<file path="src/rtl/power_ctl.sv">
// Turn and throw-power controller: ramps a bouncing 5-bit charge while fire is held,
// strobes a launch on release, then hands the turn over after the projectile resolves.
package variable_pkg;
  localparam logic [1:0] PLAYER_1 = 2'b01;
  localparam logic [1:0] PLAYER_2 = 2'b10;
endpackage

module power_ctl
  import variable_pkg::*;
#(
  parameter int unsigned STEP_CYCLES    = 1_000_000,
  parameter int unsigned FLIGHT_TIMEOUT = 300_000_000
) (
  input  logic       clk60MHz,
  input  logic       rst,
  input  logic       fire_btn,
  input  logic       hit_done,
  output logic [4:0] power,
  output logic [1:0] current_player,
  output logic       charging,
  output logic       launch,
  output logic [4:0] launch_power
);

  localparam int unsigned PRE_W = (STEP_CYCLES > 1) ? $clog2(STEP_CYCLES) : 1;
  localparam int unsigned TO_W  = (FLIGHT_TIMEOUT > 1) ? $clog2(FLIGHT_TIMEOUT) : 1;
  localparam logic [PRE_W-1:0] PRE_LAST = PRE_W'(STEP_CYCLES - 1);
  localparam logic [TO_W-1:0]  TO_LAST  = TO_W'(FLIGHT_TIMEOUT - 1);

  typedef enum logic [2:0] {
    IDLE   = 3'd0,
    CHARGE = 3'd1,
    FIRE   = 3'd2,
    FLIGHT = 3'd3,
    SWITCH = 3'd4
  } state_t;

  state_t           state_q;
  logic             btn_q;
  logic             dir_up_q;
  logic [PRE_W-1:0] pre_q;
  logic [TO_W-1:0]  to_q;

  logic       press;
  logic       tick;
  logic       timeout;
  logic [4:0] power_d;
  logic       dir_up_d;

  assign press   = fire_btn & ~btn_q;
  assign tick    = (pre_q == PRE_LAST);
  assign timeout = (to_q == TO_LAST);

  // Next charge level: the direction flips on the step that lands on an endpoint,
  // so neither 0 nor 31 is ever emitted twice in a row.
  always_comb begin
    power_d  = power;
    dir_up_d = dir_up_q;
    if (dir_up_q) begin
      power_d = power + 5'd1;
      if (power == 5'd30) begin
        dir_up_d = 1'b0;
      end else begin
        dir_up_d = 1'b1;
      end
    end else begin
      power_d = power - 5'd1;
      if (power == 5'd1) begin
        dir_up_d = 1'b1;
      end else begin
        dir_up_d = 1'b0;
      end
    end
  end

  // Turn FSM with registered outputs; counters clear on every state change.
  always_ff @(posedge clk60MHz) begin
    if (rst) begin
      state_q        <= IDLE;
      btn_q          <= 1'b0;
      dir_up_q       <= 1'b1;
      pre_q          <= {PRE_W{1'b0}};
      to_q           <= {TO_W{1'b0}};
      power          <= 5'd0;
      current_player <= PLAYER_1;
      charging       <= 1'b0;
      launch         <= 1'b0;
      launch_power   <= 5'd0;
    end else begin
      btn_q  <= fire_btn;
      launch <= 1'b0;
      case (state_q)
        IDLE: begin
          power    <= 5'd0;
          charging <= 1'b0;
          if (press) begin
            state_q  <= CHARGE;
            charging <= 1'b1;
            dir_up_q <= 1'b1;
            pre_q    <= {PRE_W{1'b0}};
            to_q     <= {TO_W{1'b0}};
          end
        end
        CHARGE: begin
          // Release takes priority over a coincident tick: the pending step is dropped.
          if (!fire_btn) begin
            state_q      <= FIRE;
            charging     <= 1'b0;
            launch       <= 1'b1;
            launch_power <= power;
            pre_q        <= {PRE_W{1'b0}};
            to_q         <= {TO_W{1'b0}};
          end else if (tick) begin
            pre_q    <= {PRE_W{1'b0}};
            power    <= power_d;
            dir_up_q <= dir_up_d;
          end else begin
            pre_q <= pre_q + PRE_W'(1);
          end
        end
        FIRE: begin
          state_q <= FLIGHT;
          pre_q   <= {PRE_W{1'b0}};
          to_q    <= {TO_W{1'b0}};
        end
        FLIGHT: begin
          if (hit_done || timeout) begin
            state_q <= SWITCH;
            pre_q   <= {PRE_W{1'b0}};
            to_q    <= {TO_W{1'b0}};
          end else begin
            to_q <= to_q + TO_W'(1);
          end
        end
        SWITCH: begin
          current_player <= (current_player == PLAYER_1) ? PLAYER_2 : PLAYER_1;
          power          <= 5'd0;
          state_q        <= IDLE;
          pre_q          <= {PRE_W{1'b0}};
          to_q           <= {TO_W{1'b0}};
        end
        default: begin
          state_q  <= IDLE;
          power    <= 5'd0;
          charging <= 1'b0;
          pre_q    <= {PRE_W{1'b0}};
          to_q     <= {TO_W{1'b0}};
        end
      endcase
    end
  end

endmodule
</file>
<file path="config.mk">
export PLATFORM = asap7
export DESIGN_NAME = power_ctl
export DESIGN_NICKNAME = d
export VERILOG_FILES = /design/src/rtl/power_ctl.sv
export SDC_FILE = /design/constraint.sdc
export NUM_CORES = 1
export LEC_CHECK = 0
export ABC_AREA = 1
export BUFFER_PORTS_ARGS = -buffer_cell BUFx2_ASAP7_75t_R
export CORE_MARGIN = 1
export CORE_UTILIZATION = 62
export CORNER = TC
export CTS_BUF_LIST = BUFx2_ASAP7_75t_R
export DETAILED_ROUTE_END_ITERATION = 8
export HOLD_SLACK_MARGIN = 2.0
export PLACE_DENSITY = 0.81
export REMOVE_ABC_BUFFERS = 1
export SLEW_MARGIN = 20
export SYNTH_ARGS = -nofsm -noshare
export SYNTH_HDL_FRONTEND = slang
export SYNTH_SLANG_ARGS = --single-unit
</file>
<file path="constraint.sdc">
# times in ps, capacitances in fF
create_clock -name clk60MHz -period 400 [get_ports clk60MHz]
set_clock_uncertainty 10 [all_clocks]
set_input_delay 40 -clock clk60MHz [delete_from_list [all_inputs] [get_ports clk60MHz]]
set_output_delay 40 -clock clk60MHz [all_outputs]
set_load 1 [all_outputs]
</file>
==> results of run 1 <==
[metal layers]
metal | up-vias | wire (um)
M1 | 1877 | -
M2 | 2470 | 461
M3 | 184 | 578
M4 | 24 | 68
M5 | 0 | 20
M6 | 0 | 0
M7 | - | 0
[cell families after synthesis]
logic type / Yosys count / synth area share, %
AOI/OAI and AO/OA: 115 / 18.1
xor gates and xnor gates: 28 / 6.43
buffers and inverters: 92 / 7.10
DFF: 68 / 28.1
and+or+nand+nor: 275 / 40.2
[flip-flops by register name, summed over array words and instances (netlist names)]
name	flops
launch	1
pre_q	20
power	5
launch_power	5
charging	1
btn_q	1
state_q	3
to_q	29
current_player	2
dir_up_q	1
[Yosys cell counts (all sizes together)]
cell type  instances
NOR2              85
XNOR2              7
OR2                2
AOI21             48
DFFHQN            68
BUF               15
INV               77
AND3              22
OAI21             31
NAND2             88
AND2              27
AOI221             1
OR3                8
AO21              25
NAND3             25
OA211              4
OA21               5
XOR2              21
AND4               9
AOI211             1
NOR3               9
[timing repair]
| action | in CTS | in global routing |
|---|---|---|
| setup endpoints to repair | 0 | 0 |
| hold endpoints to repair | 8 | 0 |
| hold buffers | 1 | 0 |
[worst min-delay path, cell delays in order]
cell and delay (ps):
BUFx2 23, INVx1 23, NOR2x1 13
[path summary, 6_finish.rpt]
check,end,slack [ps],cells after the start
worst max-delay path,to_q[17],77,8
worst max register to register,to_q[17],77,8
worst min register to register,launch_power[0],51,1
worst min-delay path,btn_q,6,3
[metrics by stage]
stage	cells	hold slack [ps]	cell area, um2	worst slack, ps	utilization [%]
2_1_floorplan	563	24.7	69.0	19.4	-
3_3_place_gp	662	52.2	72.9	94.2	65.4
3_5_place_dp	662	52.7	72.9	90.1	65.4
4_1_cts	678	4.67	74.0	81.1	66.4
5_1_grt	678	2.12	74.0	67.8	66.4
6_report	678	6.34	74.0	76.5	66.4
[power by group]
group | internal [W] | leakage [nW] | switching [W]
Sequential | 0.000206 | 14.9 | 0.00000572
Clock | 0.0000275 | 1.02 | 0.0000739
Combinational | 0.0000200 | 46.2 | 0.0000474
Total | 0.000253 | 62.2 | 0.000127
[area by class of cell]
cell class / instances / area share, %
clock buffers: 9 / 0.886
clock inverters: 6 / 0.552
inverters: 77 / 4.81
multi-input cells: 418 / 61.7
flip-flops and latches: 68 / 26.8
well taps: 78 / 3.07
repair buffers: 22 / 2.25
[layout by cell type (no fill, tap or decap), types with 19 or more instances in the layout]
master | synthesis | layout
AOI21x1 | 48 | 48
NOR2x1 | 70 | 70
BUFx2 | 9 | 27
NAND3x1 | 23 | 23
XOR2x2 | 19 | 19
AO21x1 | 25 | 25
NAND2x1 | 81 | 81
AND3x1 | 22 | 22
OAI21x1 | 31 | 31
AND2x2 | 25 | 25
INVx1 | 68 | 68
DFFHQNx1 | 68 | 68
==> flow_summary.json, run 1 <==
{
  "via_count": 4555,
  "cts_htree_levels": 3,
  "slowest_delay_ps": 83,
  "row_count": 39,
  "fillers": 574,
  "cts_tree": "done",
  "grt_max_degree": 27,
  "tightest_slew_ps": 120,
  "place_congestion": 0.536,
  "drc": 0,
  "critical_path_required_ps": 449,
  "grt_pass1_vias": 4346,
  "post_cts_resize_count": 0,
  "cts_sinks": 68,
  "ir_drop_mv": 2.51,
  "yosysTopAreaCellShare_pct": 28.1,
  "clkTransAtPathRegs_ps": 37,
  "final_nets": 600,
  "grt_util_m4_pct": 1.52,
  "p_leak_nw": 62.2,
  "drv_slew": 0,
  "area_growth_pct": 5.05,
  "die_w_um": 12.7,
  "m3_usage_pct": 19.1,
  "hold_violations": 0,
  "core-area_um2": 111,
  "layout-drive-gt1-share_pct": 22.3,
  "ioPinCount": 18,
  "end_kind": "flip-flop",
  "fin_tns_setup_ps": 0,
  "dp_hpwl_um": 881,
  "dieArea_um2": 160,
  "ys_ff_latch": 68,
  "ys_warn_count": 1,
  "clockRootBuffer": "BUFx2",
  "status": "finished clean",
  "synth.distinct_cells": 35,
  "cts_buffers": 9,
  "setup_viol": 0,
  "grt_busiest_layer": "M2",
  "use_m2_pct": 20.9,
  "track_usage_pct": 9.09,
  "synth_area_leaders": "DFFHQNx1, NAND2x1, NOR2x1, AOI21x1, NAND3x1",
  "cts_setup_buffers": 0,
  "startpoint_type": "flip-flop",
  "dr.first_iter.drc_count": 52,
  "crit_chain": "INVx2 -> NAND2x2 -> NOR2x1 -> AND2x2 -> OAI21x1 -> AOI21x1 -> INVx2 -> NOR2x1",
  "crit_family": "simple AND/OR/NAND/NOR gates",
  "max_cap_violations": 0,
  "syn_inst": 578,
  "multi_input_area_um2": 45.6,
  "power_density_mw_per_mm2": 5140,
  "relSlewSlack_pct": 62.5,
  "total_power_w": 0.000380,
  "clock_latency_ps": 65,
  "synth_area_um2": 70.5,
  "finalCriticalPeriod_ps": 323,
  "crit_start": "state_q[1]",
  "antenna_cells": 0,
  "grt_remaining_overflow": 0,
  "synth_top_cell_by_area": "DFFHQNx1",
  "crit_arrival_ps": 372,
  "die_y_um": 12.7,
  "clk_path_buf_depth": 2,
  "regArea_um2": 19.8,
  "start_util_pct": 63.2,
  "crit_fanout": 14,
  "grt_pass1_wl_mm": 1.96,
  "portBuffers": 17,
  "post_drt_wl_per_cell_um": 1.66,
  "hp-start": "fire_btn",
  "ys_seq_area_share_pct": 28.1,
  "routed_wl_mm": 1.13,
  "syn_avg_cell_area_um2": 0.122,
  "first_pass_iters": 4,
  "rsz0062_at_grt": "false",
  "critPathBufInv": 2,
  "fin_crit_sh_pct": 80.9,
  "ant_nets": 0,
  "slowest_stage": "DFFHQNx1",
  "critPathKind": "reg2reg",
  "fmax_mhz": 3090,
  "vias_per_cell": 6.72,
  "timing.rr.start": "state_q[1]",
  "hp-class": "in2reg"
}
Power figures use the tool's default switching activity.
==> run 2: changes to the inputs <==
--- a/config.mk
+++ b/config.mk
@@ -8,12 +8,12 @@
 export ABC_AREA = 1
 export BUFFER_PORTS_ARGS = -buffer_cell BUFx2_ASAP7_75t_R
 export CORE_MARGIN = 1
-export CORE_UTILIZATION = 62
+export CORE_UTILIZATION = 58
 export CORNER = TC
 export CTS_BUF_LIST = BUFx2_ASAP7_75t_R
 export DETAILED_ROUTE_END_ITERATION = 8
 export HOLD_SLACK_MARGIN = 2.0
-export PLACE_DENSITY = 0.81
+export PLACE_DENSITY = 0.79
 export REMOVE_ABC_BUFFERS = 1
 export SLEW_MARGIN = 20
 export SYNTH_ARGS = -nofsm -noshare
==> constraint.sdc (replaced) <==
# times in ps, capacitances in fF
create_clock -name clk60MHz -period 280 [get_ports clk60MHz]
set_clock_uncertainty 10 [all_clocks]
set_input_delay 28 -clock clk60MHz [delete_from_list [all_inputs] [get_ports clk60MHz]]
set_output_delay 28 -clock clk60MHz [all_outputs]
set_load 1 [all_outputs]
==> run 2 against run 1 <==
Against the previous run: the run now ends with negative setup slack unresolved; clock-buffer cell count increased by 2; final area increased by 10%; sequential cell count unchanged; first-iteration DRC count increased by 54%; clock power increased by 49%; global-route usage increased by 0.58 points; largest cell class unchanged; largest power group unchanged.
==> flow_summary.json, run 2 (synthesis results as in run 1) <==
{
  "critPathBufInv": 2,
  "path_depth": 8,
  "post_drt_wl_per_cell_um": 1.67,
  "reg_top3": "to_q: 29 flops, pre_q: 20 flops",
  "dieArea_um2": 170,
  "layout-drive-gt1-share_pct": 31.8,
  "max_cap_violations": 0,
  "ir_drop_mv": 4.04,
  "via_count": 4934,
  "first_pass_iters": 3,
  "crit_fanout": 19,
  "dp_hpwl_um": 986,
  "grt_pass1_wl_mm": 2.11,
  "fin_tns_setup_ps": -2.25,
  "cts_htree_levels": 3,
  "clkTransAtPathRegs_ps": 37,
  "grt_remaining_overflow": 0,
  "critPathCapture": "pre_q[11]",
  "crit_start": "state_q[1]",
  "grt_max_degree": 23,
  "tightest_slew_ps": 97.3,
  "cts_tree": "done",
  "timing.rr.start": "state_q[1]",
  "portBuffers": 17,
  "end_kind": "flip-flop",
  "ant_nets": 0,
  "hold_violations": 0,
  "r2r_cells": 8,
  "swShare_pct": 32.5,
  "crit_chain": "INVx2 -> NAND2x2 -> NOR2x1 -> AND2x2 -> OAI21x1 -> BUFx4f -> AO21x1 -> AOI21x1",
  "place_congestion": 0.539,
  "dr.first_iter.drc_count": 80,
  "final_common_cell": "NAND2x1",
  "drv_slew": 0,
  "cts_sinks": 68,
  "start_util_pct": 59.5,
  "pwr-share-seq_pct": 52.8,
  "routed_wl_mm": 1.25,
  "r2r-end": "pre_q[11]",
  "critical_path_required_ps": 319,
  "area_growth_pct": 15.6,
  "relSlewSlack_pct": 69.6,
  "startpoint_type": "flip-flop",
  "core-area_um2": 118,
  "crit_arrival_ps": 321,
  "clk_path_buf_depth": 2,
  "largest_reg_flops": 29,
  "status": "complete, but fails checks",
  "clock_latency_ps": 66,
  "row_count": 40,
  "p_leak_nw": 77.6,
  "antenna_cells": 0,
  "rsz0062_at_grt": "true",
  "slowest_delay_ps": 82,
  "clockRootBuffer": "BUFx2",
  "reg2reg_slack_ps": -2,
  "combPwrFrac_pct": 20.9,
  "clkPwrFrac_pct": 26.2,
  "largest-register": "to_q",
  "slowest_stage": "DFFHQNx2",
  "grt_pass1_vias": 4744,
  "critPathKind": "reg2reg",
  "die_y_um": 13.0,
  "fmax_mhz": 3540,
  "track_usage_pct": 9.67,
  "layoutNonFillerInstCount": 753,
  "fin_crit_sh_pct": 101,
  "cts_buffers": 9,
  "layout_common_cells": "NAND2x1, NOR2x1, DFFHQNx1",
  "vias_per_cell": 6.55,
  "power_density_mw_per_mm2": 7020,
  "hp-class": "in2reg",
  "finalCriticalPeriod_ps": 282,
  "ioPinCount": 18,
  "setup_ws_ps": -2.25,
  "die_w_um": 13.0,
  "setup_viol": 1,
  "crit_family": "flip-flops",
  "final_nets": 672,
  "violations": "negative setup slack",
  "hold_ws_ps": 9.78,
  "drc": 0,
  "power.internal_w": 0.000386,
  "dp.cells": 723,
  "power_switching_w": 0.000186
}
## run 2: power by group through the flow
stage               combinational (W)  sequential, W  clock, W
detailed placement           0.000115       0.000315         0
global placement             0.000113       0.000315         0
finish                       0.000120       0.000302  0.000150
CTS                          0.000119       0.000302  0.000153
floorplan                   0.0000757       0.000315         0
global route                 0.000124       0.000302  0.000163
## run 2: tightest hold or removal path, delay by kind of cell
family	cells	cell delay (ps)
simple gates	1	13
buf+inv	3	62
## run 2: routing by layer
| layer | wire (um) | vias to the layer above | share of wire, % | GRT usage (%) |
|---|---|---|---|---|
| M1 | - | 2023 | - | - |
| M6 | 0 | 0 | 0 | 0 |
| M4 | 86 | 21 | 6.9 | 1.72 |
| M7 | 0 | - | 0 | 0 |
| M5 | 20 | 0 | 1.6 | 2.57 |
| M3 | 660 | 209 | 53 | 20.6 |
| M2 | 486 | 2681 | 39 | 21.9 |
## run 2: metrics by stage
step / setup WS, ps / total power [W] / instance area, um2 / util, %
2_1_floorplan: -101 / 0.000390 / 69.0 / -
5_1_grt: -7.52 / 0.000589 / 81.5 / 68.8
3_5_place_dp: -2.12 / 0.000430 / 78.6 / 66.4
3_3_place_gp: 0.826 / 0.000428 / 78.6 / 66.4
4_1_cts: 1.31 / 0.000574 / 80.9 / 68.3
6_report: -2.25 / 0.000572 / 81.5 / 68.8
## run 2: how the worst min path moves through the flow
| stage | from | to | slack, ps | cells past startpoint |
|---|---|---|---|---|
| 5_1_grt | rst | to_q[15] | 5 | 4 |
| 3_3_place_gp | rst | to_q[15] | 48 | 2 |
| 4_1_cts | fire_btn | btn_q | 8 | 4 |
| 6_report | fire_btn | btn_q | 10 | 4 |
| 3_5_place_dp | rst | to_q[15] | 49 | 2 |
| 2_1_floorplan | rst | charging | 13 | 1 |
## run 2: what timing repair did
action	CTS	global route
setup buffers	8	3
pin swaps	5	5
hold buffers	3	0
resized for setup	4	5
setup endpoints to repair	27	34
endpoints found under the hold margin	4	0
## run 2: layout make-up
class | instances | area, um2
clock buffer | 11 | 0.802
sequential | 68 | 19.8
clock inverter | 5 | 0.335
fill | 630 | 36.9
timing repair buffer | 94 | 8.66
multi-input combinational | 418 | 45.9
tap | 80 | 2.33
inverter | 77 | 3.60
==> run 3: changes to the inputs <==
--- a/config.mk
+++ b/config.mk
@@ -13,6 +13,7 @@
 export CTS_BUF_LIST = BUFx2_ASAP7_75t_R
 export DETAILED_ROUTE_END_ITERATION = 8
 export HOLD_SLACK_MARGIN = 2.0
+export MAX_ROUTING_LAYER = M5
 export PLACE_DENSITY = 0.79
 export REMOVE_ABC_BUFFERS = 1
 export SLEW_MARGIN = 20
==> run 3 against run 2 <==
Against the previous run: final area up 0.72%; the run still ends with negative setup slack unresolved; sequential power about the same; worst setup slack better by 1.2 ps.
==> flow_summary.json, run 3 (synthesis results as in run 1) <==
{
  "startpoint_type": "flip-flop",
  "r2r-end": "to_q[17]",
  "track_usage_pct": 12.3,
  "post-place-ws_ps": -3.65,
  "slowest_stage": "DFFHQNx1",
  "cts_sinks": 68,
  "routed_wl_mm": 1.25,
  "layout_common_cells": "NAND2x1, BUFx3, NOR2x1",
  "end_kind": "flip-flop",
  "fmax_mhz": 3560,
  "power_density_mw_per_mm2": 6950,
  "clk_path_buf_depth": 2,
  "layoutNonFillerInstCount": 760,
  "drc": 0,
  "final_common_cell": "NAND2x1",
  "row_count": 40,
  "grt_remaining_overflow": 0,
  "hold_violations": 0,
  "clock_latency_ps": 66,
  "cts_buffers": 9,
  "dr.first_iter.drc_count": 67,
  "core-area_um2": 118,
  "p_leak_nw": 78.9,
  "largest-register": "to_q",
  "clockRootBuffer": "BUFx2",
  "reg2reg_slack_ps": -1,
  "cts_htree_levels": 3,
  "portBuffers": 17,
  "fin_crit_sh_pct": 100,
  "crit_arrival_ps": 325,
  "max_cap_violations": 0,
  "cts_tree": "done",
  "rsz0062_at_grt": "true",
  "reg_top3": "to_q: 29 flops, pre_q: 20 flops",
  "critPathBufInv": 1,
  "drv_slew": 0,
  "die_w_um": 13.0,
  "grt_max_degree": 23,
  "grt_pass1_vias": 4607,
  "die_y_um": 13.0,
  "path_depth": 8,
  "timing.rr.start": "state_q[0]",
  "critPathCapture": "to_q[17]",
  "vias_per_cell": 6.47,
  "first_pass_iters": 3,
  "relSlewSlack_pct": 69.9,
  "status": "complete, but fails checks",
  "violations": "negative setup slack",
  "start_util_pct": 59.5,
  "critPathKind": "reg2reg",
  "tightest_slew_ps": 96.4,
  "ioPinCount": 18,
  "r2r_cells": 8,
  "layout-drive-gt1-share_pct": 32.5,
  "clkTransAtPathRegs_ps": 36,
  "dieArea_um2": 170,
  "dp_hpwl_um": 956,
  "largest_reg_flops": 29,
  "grt_pass1_wl_mm": 2.06,
  "finalCriticalPeriod_ps": 281,
  "area_growth_pct": 16.4,
  "ir_drop_mv": 4.32,
  "crit_fanout": 22,
  "crit_start": "state_q[0]",
  "dp.cells": 724,
  "final_nets": 680,
  "setup_ws_ps": -1.02,
  "antenna_cells": 0,
  "setup_viol": 2,
  "post_drt_wl_per_cell_um": 1.64,
  "place_congestion": 0.590,
  "crit_chain": "AND2x4 -> NAND3x2 -> BUFx12f -> NAND2x2 -> NOR2x2 -> NAND2x1 -> XNOR2x2 -> NOR2x1",
  "via_count": 4917,
  "hp-class": "in2reg",
  "critical_path_required_ps": 324,
  "crit_family": "simple AND/OR/NAND/NOR gates",
  "slowest_delay_ps": 73,
  "ant_nets": 0
}
run 3: worst min-delay path by stage:
stage / start / to / cells past startpoint
after floorplan: rst / charging / 1
after global placement: rst / to_q[15] / 2
after detailed placement: rst / to_q[15] / 2
after CTS: fire_btn / btn_q / 4
after global routing: rst / to_q[15] / 4
final: rst / to_q[15] / 4
run 3: report_power, final:
| part | internal, W | switching [W] |
|---|---|---|
| sequential | 0.000294 | 0.00000783 |
| combinational | 0.0000479 | 0.0000738 |
| clock | 0.0000396 | 0.000107 |
run 3: timing repair:
action	4_1_cts	5_1_grt
resized for setup	4	6
pin swaps	5	8
hold endpoints to repair	4	0
setup endpoints to repair	26	41
hold buffers	3	0
setup buffers	5	13
run 3: per-layer routing:
layer | vias to the layer above | GRT usage (%) | routed length (um)
M5 | 0 | 2.62 | 22
M6 | 0 | - | 0
M3 | 187 | 19.7 | 634
M7 | - | - | 0
M2 | 2670 | 21.7 | 500
M4 | 24 | 1.58 | 90
M1 | 2036 | - | -
run 3: area by class of cell:
type,count,area [um2]
clock buffer,9,0.656
inverter,77,3.62
timing repair buffer,102,9.30
sequential,68,19.8
tap,80,2.33
clock inverter,6,0.408
fill,607,36.3
multi-input combinational,418,45.9
run 3: tightest hold or removal path: cells and delay by family:
kind | cells | cell delay (ps)
buf+inv | 3 | 65
compound gates | 1 | 10
run 3: stage by stage:
step | hold WS [ps] | instance area [um2] | TNS (ps) | utilization (%) | power, W
4_1_cts | 8.91 | 80.6 | 0 | 68.1 | 0.000568
5_1_grt | 6.56 | 82.0 | -101 | 69.3 | 0.000588
2_1_floorplan | 12.7 | 69.0 | -1855 | - | 0.000390
3_5_place_dp | 49.1 | 78.7 | -10.9 | 66.5 | 0.000429
3_3_place_gp | 47.9 | 78.7 | 0 | 66.5 | 0.000428
6_report | 10.6 | 82.0 | -2.00 | 69.3 | 0.000570
